<file path="src/rtl/jts16_scroll_mmr.sv">
// jts16_scroll_mmr: System 16 tilemap scroll register file, CPU MMR window 0xE00-0xFFF.
// Macro JTS16_SCROLL_LATCH_EN enables shadow/active double buffering committed at vblank.
module jts16_scroll_mmr #(
    parameter int LAYERS = 2,
    parameter int MODEL  = 0
) (
    input  logic                  clk,
    input  logic                  rst_n,
    input  logic                  flip,
    input  logic                  vblank,
    input  logic                  char_cs,
    input  logic [11:1]           cpu_addr,
    input  logic [15:0]           cpu_dout,
    input  logic [1:0]            dsn,
    output logic [16*LAYERS-1:0]  pages,
    output logic [16*LAYERS-1:0]  hpos,
    output logic [16*LAYERS-1:0]  vpos,
    output logic [LAYERS-1:0]     rowscr_en,
    output logic [LAYERS-1:0]     colscr_en,
    output logic                  dirty,
    input  logic [7:0]            st_addr,
    output logic [7:0]            st_dout
);

    // Register file index = {type, layer}; four slots per type
    localparam int NREG = 32;
    localparam logic [2:0] T_PG = 3'd0;
    localparam logic [2:0] T_PF = 3'd1;
    localparam logic [2:0] T_VP = 3'd2;
    localparam logic [2:0] T_HP = 3'd3;
    localparam logic [2:0] T_AP = 3'd4;
    localparam logic [2:0] T_AV = 3'd5;
    localparam logic [2:0] T_AH = 3'd6;
    localparam int I_PG = 0;
    localparam int I_PF = 4;
    localparam int I_VP = 8;
    localparam int I_HP = 12;
    localparam int I_AP = 16;
    localparam int I_AV = 20;
    localparam int I_AH = 24;

    logic        wr;
    logic [8:0]  off;
    logic        map_hit;
    logic [2:0]  tsel;
    logic [1:0]  ksel;
    logic        hit;
    logic [4:0]  widx;
    logic        commit;

    logic [15:0] act_q [NREG];
    logic [15:0] act_d [NREG];
`ifdef JTS16_SCROLL_LATCH_EN
    logic [15:0] sh_q [NREG];
    logic [15:0] sh_d [NREG];
`endif
    logic        vb_q;
    logic        dirty_q, dirty_d;
    logic [6:0]  cnt_q, cnt_d;
    logic [16*LAYERS-1:0] pages_q, pages_d;
    logic [16*LAYERS-1:0] hpos_q, hpos_d;
    logic [16*LAYERS-1:0] vpos_q, vpos_d;
    logic [LAYERS-1:0]    row_q, row_d;
    logic [LAYERS-1:0]    col_q, col_d;
    logic [7:0]  st_q, st_d;

    function automatic logic [15:0] merge(input logic [15:0] old,
                                          input logic [15:0] din,
                                          input logic [1:0]  ds);
        logic [15:0] r;
        r = old;
        if (!ds[1]) r[15:8] = din[15:8];
        if (!ds[0]) r[7:0]  = din[7:0];
        return r;
    endfunction

    // Status slot n of layer k: pages, vpos, hpos (main or alt set)
    function automatic int sidx(input int n, input int k, input bit alt);
        int b;
        case (n / 2)
            0:       b = alt ? I_AP : I_PG;
            1:       b = alt ? I_AV : I_VP;
            default: b = alt ? I_AH : I_HP;
        endcase
        return b + k;
    endfunction

    function automatic logic [7:0] pick(input logic [15:0] v, input int n);
        return (n % 2 == 1) ? v[15:8] : v[7:0];
    endfunction

    assign wr     = char_cs && (cpu_addr[11:9] == 3'b111) && (dsn != 2'b11);
    assign off    = {cpu_addr[8:1], 1'b0};
    assign commit = vblank && !vb_q;

    // Address decode of the MMR window into register type and layer
    always_comb begin
        map_hit = 1'b0;
        tsel    = T_PG;
        ksel    = 2'd0;
        if (MODEL == 0) begin
            case (off)
                9'h08E: begin map_hit = 1'b1; tsel = T_PF; ksel = 2'd0; end
                9'h09E: begin map_hit = 1'b1; tsel = T_PG; ksel = 2'd0; end
                9'h08C: begin map_hit = 1'b1; tsel = T_PF; ksel = 2'd1; end
                9'h09C: begin map_hit = 1'b1; tsel = T_PG; ksel = 2'd1; end
                9'h124: begin map_hit = 1'b1; tsel = T_VP; ksel = 2'd0; end
                9'h126: begin map_hit = 1'b1; tsel = T_VP; ksel = 2'd1; end
                9'h1F8: begin map_hit = 1'b1; tsel = T_HP; ksel = 2'd0; end
                9'h1FA: begin map_hit = 1'b1; tsel = T_HP; ksel = 2'd1; end
                default: ;
            endcase
        end else if (MODEL == 1) begin
            for (int k = 0; k < 2; k++) begin
                if (off == 9'(9'h080 + 2*k)) begin map_hit = 1'b1; tsel = T_PG; ksel = 2'(k); end
                if (off == 9'(9'h084 + 2*k)) begin map_hit = 1'b1; tsel = T_AP; ksel = 2'(k); end
                if (off == 9'(9'h090 + 2*k)) begin map_hit = 1'b1; tsel = T_VP; ksel = 2'(k); end
                if (off == 9'(9'h094 + 2*k)) begin map_hit = 1'b1; tsel = T_AV; ksel = 2'(k); end
                if (off == 9'(9'h098 + 2*k)) begin map_hit = 1'b1; tsel = T_HP; ksel = 2'(k); end
                if (off == 9'(9'h09C + 2*k)) begin map_hit = 1'b1; tsel = T_AH; ksel = 2'(k); end
            end
        end else begin
            for (int k = 0; k < 4; k++) begin
                if (off == 9'(9'h0A0 + 2*k)) begin map_hit = 1'b1; tsel = T_PG; ksel = 2'(k); end
                if (off == 9'(9'h0A8 + 2*k)) begin map_hit = 1'b1; tsel = T_VP; ksel = 2'(k); end
                if (off == 9'(9'h0B0 + 2*k)) begin map_hit = 1'b1; tsel = T_HP; ksel = 2'(k); end
            end
        end
        hit  = wr && map_hit && (int'(ksel) < LAYERS);
        widx = {tsel, ksel};
    end

`ifdef JTS16_SCROLL_LATCH_EN
    // Writes land in shadow; vblank edge copies shadow (incl. same-cycle write) to active
    always_comb begin
        sh_d    = sh_q;
        act_d   = act_q;
        dirty_d = dirty_q;
        if (hit) begin
            sh_d[widx] = merge(sh_q[widx], cpu_dout, dsn);
            dirty_d    = 1'b1;
        end
        if (commit) begin
            act_d   = sh_d;
            dirty_d = 1'b0;
        end
    end
`else
    // Single register set: writes go straight to active
    always_comb begin
        act_d   = act_q;
        dirty_d = 1'b0;
        if (hit) act_d[widx] = merge(act_q[widx], cpu_dout, dsn);
    end
`endif

    // Commit counter advances on every vblank rising edge
    always_comb begin
        cnt_d = commit ? cnt_q + 7'd1 : cnt_q;
    end

    // Renderer-facing outputs derived from the active set
    always_comb begin
        pages_d = '0;
        hpos_d  = '0;
        vpos_d  = '0;
        row_d   = '0;
        col_d   = '0;
        for (int k = 0; k < LAYERS; k++) begin
            if (MODEL == 0)
                pages_d[16*k +: 16] = flip ? act_q[I_PF+k] : act_q[I_PG+k];
            else
                pages_d[16*k +: 16] = act_q[I_PG+k];
            vpos_d[16*k +: 16] = act_q[I_VP+k];
            hpos_d[16*k +: 16] = act_q[I_HP+k];
            row_d[k] = (MODEL != 0) && act_q[I_HP+k][15];
            col_d[k] = (MODEL == 2) && act_q[I_VP+k][15];
        end
    end

    // Status dump byte select
    always_comb begin
        st_d = 8'h00;
        for (int k = 0; k < LAYERS; k++) begin
            for (int n = 0; n < 6; n++) begin
                if (st_addr == 8'(6*k + n))
                    st_d = pick(act_q[sidx(n, k, 1'b0)], n);
                if (MODEL == 1 && st_addr == 8'(64 + 6*k + n))
                    st_d = pick(act_q[sidx(n, k, 1'b1)], n);
            end
        end
        if (st_addr == 8'hFF) st_d = {dirty_q, cnt_q};
    end

    // State and output registers
    always_ff @(posedge clk or negedge rst_n) begin
        if (!rst_n) begin
            act_q   <= '{default: '0};
`ifdef JTS16_SCROLL_LATCH_EN
            sh_q    <= '{default: '0};
`endif
            vb_q    <= 1'b0;
            dirty_q <= 1'b0;
            cnt_q   <= '0;
            pages_q <= '0;
            hpos_q  <= '0;
            vpos_q  <= '0;
            row_q   <= '0;
            col_q   <= '0;
            st_q    <= '0;
        end else begin
            act_q   <= act_d;
`ifdef JTS16_SCROLL_LATCH_EN
            sh_q    <= sh_d;
`endif
            vb_q    <= vblank;
            dirty_q <= dirty_d;
            cnt_q   <= cnt_d;
            pages_q <= pages_d;
            hpos_q  <= hpos_d;
            vpos_q  <= vpos_d;
            row_q   <= row_d;
            col_q   <= col_d;
            st_q    <= st_d;
        end
    end

    assign pages     = pages_q;
    assign hpos      = hpos_q;
    assign vpos      = vpos_q;
    assign rowscr_en = row_q;
    assign colscr_en = col_q;
    assign dirty     = dirty_q;
    assign st_dout   = st_q;

endmodule

</file>
<file path="config.mk">
export PLATFORM = ihp-sg13g2
export DESIGN_NAME = jts16_scroll_mmr
export DESIGN_NICKNAME = d
export VERILOG_FILES = /design/src/rtl/jts16_scroll_mmr.sv
export SDC_FILE = /design/constraint.sdc
export NUM_CORES = 1
export LEC_CHECK = 0
export BUFFER_PORTS_ARGS = -buffer_cell sg13g2_buf_2
export CORE_ASPECT_RATIO = 0.6
export CORE_MARGIN = 20
export CORE_UTILIZATION = 42
export CTS_BUF_LIST = sg13g2_buf_8
export DETAILED_ROUTE_END_ITERATION = 8
export PLACE_DENSITY_LB_ADDON = 0.15
export RECOVER_POWER = 25
export SLEW_MARGIN = 20
export SYNTH_ARGS = -nofsm -noshare
export SYNTH_HDL_FRONTEND = slang
export SYNTH_SLANG_ARGS = --single-unit
</file>
<file path="constraint.sdc">
create_clock -name clk -period 1.3 [get_ports clk]
set_input_delay 0 -clock clk [delete_from_list [all_inputs] [get_ports clk]]
set_output_delay 0 -clock clk [all_outputs]
set_load 0.05 [all_outputs]
</file>
# --- After elaboration in Yosys (flattened, before gate mapping) ---
# Cells that the tools add are included.
totals:
  word_cells: 106
  register_bits: 624
  output_inout_bits: 109
op_classes:
  n_bitwise: 1
  eq_ne: 22
  n_mux: 28
  n_reduce_logical: 13
  add_sub_neg: 1
  order_cmp: 3
ops:
  columns: ["cell", "count"]
  rows:
  - ["$bwmux 512", 1]
  - ["$mux 8", 17]
  - ["$bmux 16 s5", 1]
  - ["$demux 16 s5", 1]
  - ["$mux 16", 5]
  - ["$eq 8x8->1 const B", 5]
  - ["$eq 8x3->1 const B", 4]
  - ["$eq 8x4->1 const B", 4]
  - ["$eq 8x7->1 const B", 4]
  - ["$eq 8x2->1 const B", 2]
  - ["$eq 8x1->1 const B", 1]
  - ["$logic_not 8->1", 1]
  - ["$reduce_or 8->1", 1]
  - ["$add 7x1->7 const B", 1]
  - ["$ge 6x6->1 const B", 1]
  - ["$logic_and 1x1->1", 6]
  - ["$lt 6x1->1 const B", 1]
  - ["$not 5->6", 1]
  - ["$pmux 2 s3", 1]
  - ["$reduce_or 2->1", 3]
  - ["$reduce_or 4->1", 1]
  - ["$eq 3x3->1 const B", 1]
  - ["$lt 2x2->1 const B", 1]
  - ["$mux 1", 2]
  - ["other kinds (2)", 2]

# --- Depth between registers and ports, before layout ---
# Gate-level depths: netlist (run 1).
depth:
  word_depth: 14
  depth_mapped: 12
  mapped_depth_nobuf: 7

# --- Least setup slack after synthesis (run 1) ---
# No wires, ideal clock.
synth_timing:
  path_type: "input -> register"
  startpoint: "in cpu_addr[6] in the netlist's numbering"
  endpoint: "reg act_q[310] in the netlist's numbering"
  path_stages: 11
  slack_ns: 0.031
  n_path_buf: 4
  required_ns: 1.178
  arrival_ns: 1.147
  cell_sequence: "nand2b_1 -> buf_4 -> or4_1 -> buf_4 -> nand2_1 -> buf_4 -> buf_8 -> mux4_1 -> nand2b_1 -> nand2b_1 -> mux2_1"
synth_via:
  elab_chain_cells: 10
synth_lines:
  columns: ["item", "line_no", "rtl"]
  rows:
  - ["start: declaration", "12", "input logic [11:1] cpu_addr,"]
  - ["$eq 8x7->1 / $eq 8x8->1 (equally long branches)", "102", "case (off)"]
  - ["$reduce_or 2->1 (no source line) / $reduce_or 4->1 (equally long branches)", null, null]
  - ["$pmux 2 s3 / $mux 1 (equally long branches)", "102", null]
  - ["$not 5->6 (implied by the code)", "153", "if (hit) act_d[widx] = merge(act_q[widx], cpu_dout, dsn);"]
  - ["$bmux 16 s5", "153", null]
  - ["$mux 16 (implied by the code) (2 in series)", "153", null]
  - ["$mux 8", "73", "if (!ds[0]) r[7:0] = din[7:0];"]
  - ["$mux 8", "153", null]
  - ["$bwmux 512", "153", null]
  - ["end signal: assignment", "212", "act_q <= act_d;"]
  - ["end: declaration", "51", "logic [15:0] act_q [NREG];"]
# Several ways; a longest one is shown, not always the timed one. The select of a mux whose other input is x is not followed.
# A chain may end at the register's enable or synchronous reset.

# --- Final worst setup path (run 1) ---
layout_timing:
  startpoint: "in st_addr[6]"
  endpoint: "reg st_q[7] (netlist: st_dout[7])"
layout_via:
  elab_chain_cells: 14
layout_lines:
  columns: ["item", "line_no", "rtl"]
  rows:
  - ["start: declaration", "21", "input logic [7:0] st_addr,"]
  - ["$logic_not 8->1", "186", "if (st_addr == 8'(6*k + n))"]
  - ["$mux 8 (12 in series)", "186", null]
  - ["$mux 8 (*)", "192", "if (st_addr == 8'hFF) st_d = {dirty_q, cnt_q};"]
  - ["named net st_d[7]", "65", "logic [7:0] st_q, st_d;"]
  - ["end signal: assignment", "224", "st_q <= st_d;"]
  - ["end: declaration", "65", null]
# Mark *: on every way through the listed nets, which the timed path passes. The rest lies on a longest branch.

==> results of run 1 <==
## state kept, by name, indices dropped and copies added (netlist names)
name     cells
act_q      128
hpos        32
pages       32
vpos        32
st_dout      8
cnt_q        7
vb_q         1
## layout by cell type, fill, tap and decap left out, drive strengths merged
cell	n
nand2	103
and2	2
mux4	18
nor4	6
and3	1
o21ai	85
nand4	6
xnor2	5
dlygate4sd3	1
or2	12
inv	33
a21oi	44
nor2	44
a21o	13
nor2b	20
tielo	5
nand3b	7
a22oi	25
or4	4
nand2b	34
dfrbpq	240
nand3	52
a221oi	21
xor2	2
mux2	97
or3	1
buf	393
nor3	10
## layer usage
layer   vias to the layer above  part of all wire (%)
Metal1                     4234                     -
Metal2                     3902                    47
Metal3                      155                    51
Metal4                        3                   2.2
Metal5                        -                 0.077
## worst max-delay path, delay by kind of cell
family / cells / cell delay [ns]
compound gates: 1 / 0.06
buf+inv: 5 / 0.66
simple gates: 4 / 0.66
## power by group
part           total [µW]  internal, µW  switching (µW)
Sequential          10100         10000            86.8
Clock                4190          2330            1860
Combinational         764           290             475
Total               15100         12700            2420
## how the worst max path moves through the flow
stage / endpoint / slack, ns / depth (start not counted)
5_1_grt: act_q[416] / 0.004 / 10
6_report: st_dout[7] / 0.07 / 10
2_1_floorplan: act_q[310] / 0.03 / 11
3_3_place_gp: act_q[367] / -0.17 / 10
4_1_cts: act_q[499] / 0.12 / 10
3_5_place_dp: act_q[441] / -0.19 / 10
## area by class of cell
cell class,count,area (µm²),share of cell area (%)
sequential,240,11800,49.8
multi-input combinational,612,7150,30.3
timing repair buffer,353,3510,14.9
clock buffer,41,967,4.10
inverter,33,180,0.761
tie,5,36.3,0.154
## what timing repair did
action | 4_1_cts | 5_1_grt
setup buffers | 0 | 1
setup endpoints to repair | 0 | 5
endpoints found under the hold margin | 2 | 0
hold buffers | 1 | 0
## per-stage QoR
stage	util, %	power, µW	hold WS (ns)	setup TNS (ns)	instance area (µm²)
after floorplan	-	10600	0.0322	0	20200
after global placement	48.3	11000	0.0997	-15.39	22700
after detailed placement	48.3	11000	0.101	-17.42	22700
after CTS	50.4	15100	0.0140	0	23700
after global routing	50.2	15500	0.0288	0	23600
final	50.2	15100	0.0151	0	23600
## kinds of logic after synthesis
kind of cell           count (synthesis)  synth area share [%]
XOR/XNOR                               7                 0.504
buffers and inverters                125                  6.18
other                                  1                0.0360
AND/OR/NAND/NOR                      302                  13.3
multiplexers                         115                  12.1
AO/OA/AOI/OAI                        188                  9.53
flip-flops                           240                  58.3
==> metrics.yaml, run 1 <==
critical_path:
  crit_chain: "buf_2 -> or4_1 -> nor3_1 -> buf_4 -> buf_8 -> buf_1 -> buf_1 -> a22oi_1 -> nand2b_1 -> nand4_1"
  cp_slowest_cell: "or4_1"
  crit_required_ns: 1.46
  worstSetupStartpoint: "st_addr[6]"
  r2r_slack_ns: 0.18
  worstPathArrival_ns: 1.39
  crit_fanout: 8
  rr_worst_depth: 5
  crit_top_cell: "buf_1"
  max_stage_delay_ns: 0.28
  critPathKind: "primary input to flip-flop"
  timing.rr.end: "cnt_q[6]"
  start_kind: "primary input"
  regToRegStartpoint: "vb_q"
  cp-end-kind: "flip-flop"
yosys:
  seq_area_frac_synth_pct: 58.3
  ys_top_cells_by_area: "dfrbpq_1 (58%), mux2_1 (8.7%), o21ai_1 (3.8%), nand2_1 (3.7%), mux4_1 (3.4%)"
  syn_inst: 978
  synth_largest_area_cell: "dfrbpq_1"
  synth_most_common_cell: "dfrbpq_1"
  syn_avg_cell_area_um2: 20.6
  synth_seq_cells: 240
  synth_cell_types: 36
  syn_area_mm2: 0.0202
  synthTopCellsByCount: "dfrbpq_1 (240), nand2_1 (102), mux2_1 (97)"
  synth-main-ff-cell: "dfrbpq_1"
  yosys.area.top_type_share_pct: 58.3
  ys_warn_count: 1
power_and_ir_drop:
  powerDensity_mw_per_mm2: 639
  p_leak_uw: 1.60
  ir_drop_mv: 16.5
global_route:
  grt_pass1_wl_um: 70000
  busiest_layer: "Metal2"
  grt_max_degree: 9
  use_metal2_pct: 19.7
  groute.usage.overall_pct: 9.15
  use_metal4_pct: 0
  use_metal3_pct: 17.0
  antenna_found_initial: 0
  grt_pass1_vias: 8913
  globalRouteOverflowTotal: 0
place:
  dp_cells: 1241
  port_buffers: 145
  dp_slack_ns: -0.193
  globalplace.congestion: 0.501
  dp_hpwl_um: 37700
sta:
  rsz0062_at_grt: "no"
  relSlewSlack_pct: 88.5
  fin_skew_ns: 0.0118
  finalWorstSetupSlack_ns: 0.0658
  fanout_violations: 0
  timing.fmax_ghz: 0.810
  finalSetupViolCount: 0
  finalCriticalPeriod_ns: 1.23
  worstMarginPinSlew_ns: 0.290
  period_share_pct: 94.9
  finalHoldViolations: 0
  maxSlewViolCount: 0
die:
  io_pins: 151
  initial_core_util_pct: 42.9
  die_y_um: 210
  n_tap_cell: 0
  core_region_area_mm2: 0.0470
  fp.dieW_um: 323
  dieArea_mm2: 0.0677
  num_rows: 44
cells_and_area:
  num-nets-final: 1326
  drive_above_1_share_pct: 22.5
  n_antenna_cell: 0
  nFillCells: 2662
  syn_to_final_growth_pct: 17.1
  instances_no_fill: 1284
clock_tree:
  cts_resized: 0
  cts_tree: "done"
  cts_sinks: 240
  clock_path_buffers: 3
  cts_buffers: 39
  clk_latency_ns: 0.29
  path_clk_slew_ns: 0.03
  clock-root-buffer: "buf_8"
  htree_levels: 3
routing:
  drtAntennaViolNets: 0
  dr_wl_metal3_um: 24400
  dr_wl_metal4_um: 1070
  drtIter0Drc: 369
  drt-vias-per-instance: 6.46
  first_pass_iters: 4
  remaining_drc_errors: 0
  via_count: 8294
  post_drt_wl_per_cell_um: 37.5
  wl_um: 48200
  metal2_length_um: 22700
min_path:
  min_delay_path_depth: 3
  holdPathEnd: "pages[7]"
  hp-class: "primary input to flip-flop"
  hold_start: "flip"
run:
  drv_cap: 0
status:
  status: "completed"
No activity file was read; power rests on OpenSTA's default activity.
==> run 2: changes to the inputs <==
--- a/config.mk
+++ b/config.mk
@@ -5,12 +5,12 @@
 export SDC_FILE = /design/constraint.sdc
 export NUM_CORES = 1
 export LEC_CHECK = 0
-export BUFFER_PORTS_ARGS = -buffer_cell sg13g2_buf_2
 export CORE_ASPECT_RATIO = 0.6
 export CORE_MARGIN = 20
 export CORE_UTILIZATION = 42
 export CTS_BUF_LIST = sg13g2_buf_8
 export DETAILED_ROUTE_END_ITERATION = 8
+export DONT_BUFFER_PORTS = 1
 export PLACE_DENSITY_LB_ADDON = 0.15
 export RECOVER_POWER = 25
 export SLEW_MARGIN = 20
==> run 2 against run 1 <==
Register-to-register slack worse by 0.10 ns. Clock power about the same. Clock skew up 0.0038 ns. Wire length down 0.12%. Die area unchanged. Critical endpoint is now st_dout[3]. The flow now finishes with violations (hold timing). Power down 1.5%. Sequential power about the same. Largest cell class unchanged. Highest routed layer is now Metal4. Global-route usage about the same.
==> metrics.yaml, run 2 (synthesized netlist as in run 1, its figures left out) <==
cells_and_area:
  regArea_mm2: 0.0118
  drive_above_1_share_pct: 12.0
  num-nets-final: 1112
  nFillCells: 2680
  n_antenna_cell: 0
  syn_to_final_growth_pct: 8.21
  final_common_cell: "dfrbpq_1"
  largest_reg_flops: 128
  multi_input_area_mm2: 0.00717
  post-route-util_pct: 46.4
  final_cell_mix: "dfrbpq_1 (239), nand2_1 (102), mux2_1 (97)"
  top_register: "act_q"
critical_path:
  timing.rr.end: "st_dout[3]"
  worstPathArrival_ns: 1.40
  critPathKind: "primary input to flip-flop"
  crit_chain: "or4_1 -> buf_1 -> nor3_1 -> buf_2 -> buf_8 -> a22oi_1 -> o21ai_1 -> nor2_1 -> o21ai_1 -> dlygate4sd3_1"
  cp-end-kind: "flip-flop"
  crit_top_cell: "o21ai_1"
  start_kind: "primary input"
  crit_required_ns: 1.46
  max_stage_delay_ns: 0.40
  crit_fanout: 8
  rr_worst_depth: 8
  cp_slowest_cell: "dlygate4sd3_1"
  regToRegStartpoint: "act_q[499]"
  r2r_slack_ns: 0.08
clock_tree:
  clock_path_buffers: 3
  clk_latency_ns: 0.29
  cts_sinks: 240
  cts_buffers: 39
  cts_tree: "done"
  clock-root-buffer: "buf_8"
  htree_levels: 3
  path_clk_slew_ns: 0.03
  post-cts-setup-buffer-count: 0
sta:
  worstMarginPinSlew_ns: 0.513
  rsz0062_at_grt: "no"
  finalCriticalPeriod_ns: 1.24
  finalHoldViolations: 74
  fanout_violations: 0
  timing.fmax_ghz: 0.807
  period_share_pct: 95.4
  relSlewSlack_pct: 79.5
  finalSetupViolCount: 0
  fin_skew_ns: 0.0156
  whs_ns: -0.131
  maxSlewViolCount: 0
  tns_ns: 0
die:
  dieArea_mm2: 0.0677
  n_tap_cell: 0
  num_rows: 44
  core_region_area_mm2: 0.0470
  initial_core_util_pct: 42.9
  fp.dieW_um: 323
  io_pins: 151
  die_y_um: 210
routing:
  first_pass_iters: 5
  via_count: 7655
  wl_um: 48100
  drtAntennaViolNets: 0
  remaining_drc_errors: 0
  post_drt_wl_per_cell_um: 45.0
  drt-vias-per-instance: 7.15
  drtIter0Drc: 455
min_path:
  hp-class: "primary input to async pin"
global_route:
  use_metal3_pct: 16.9
  globalRouteOverflowTotal: 0
  use_metal2_pct: 19.5
  busiest_layer: "Metal2"
  antenna_found_initial: 0
  grt_max_degree: 241
  use_metal4_pct: 0.225
  grt_pass1_vias: 8034
  groute.usage.overall_pct: 9.11
  grt_pass1_wl_um: 68300
status:
  violations: "hold timing"
  status: "complete, but fails checks"
place:
  dp_hpwl_um: 33400
  globalplace.congestion: 0.499
  port_buffers: 0
power_and_ir_drop:
  p_leak_uw: 1.71
  powerDensity_mw_per_mm2: 681
  power_uw: 14900
  ir_drop_mv: 9.22
run:
  drv_cap: 0
[run 2: cell count changes in the layout (fill, tap and decap cells not counted), sizes merged]
cell,change
dlygate4sd3,+17
buf,-231
[run 2: worst max-delay path by stage]
stage           startpoint         end  slack [ns]  depth (start not counted)
4_1_cts               flip   pages[19]        0.01                          2
5_1_grt         act_q[371]  st_dout[3]       0.003                          7
3_3_place_gp   cpu_addr[7]  act_q[497]       -0.21                         10
3_5_place_dp   cpu_addr[7]  act_q[497]       -0.20                         10
6_report        st_addr[6]  st_dout[3]        0.06                         10
2_1_floorplan  cpu_addr[6]  act_q[310]        0.03                         11
[run 2: routing by layer]
layer,share of wire [%],wire length (µm)
Metal2,47,22500
Metal3,51,24500
Metal4,2.3,1110
Metal5,0,0
[run 2: metrics by stage]
step / cell area, µm² / instances / setup WS [ns] / hold slack [ns]
4_1_cts: 21800 / 1067 / 0.0131 / 0.00869
3_5_place_dp: 20500 / 1008 / -0.200 / 0.0327
5_1_grt: 21800 / 1070 / 0.00344 / 0.0234
2_1_floorplan: 20200 / 982 / 0.0314 / 0.0322
3_3_place_gp: 20500 / 1008 / -0.211 / 0.0328
6_report: 21800 / 1070 / 0.0604 / -0.131
[run 2: final cells by class]
type	count	area share [%]
clock buffer	41	4.43
inverter	33	0.823
multi-input combinational	612	32.8
sequential	240	53.9
tie	5	0.166
timing repair buffer	139	7.86
[run 2: critical path, delay by kind of cell]
family,cells,cell delay [ns]
buf+inv,4,0.77
simple gates,3,0.43
compound gates,3,0.21
[run 2: report_power, final]
group          internal (µW)  switching (µW)
combinational            215             235
clock                   2330            1870
sequential             10000             160
total                  12600            2270
[run 2: what timing repair did]
item / in CTS / in global routing
resized for setup: 0 / 3
endpoints found under the setup margin: 0 / 9
endpoints found under the hold margin: 53 / 0
hold buffers: 18 / 0
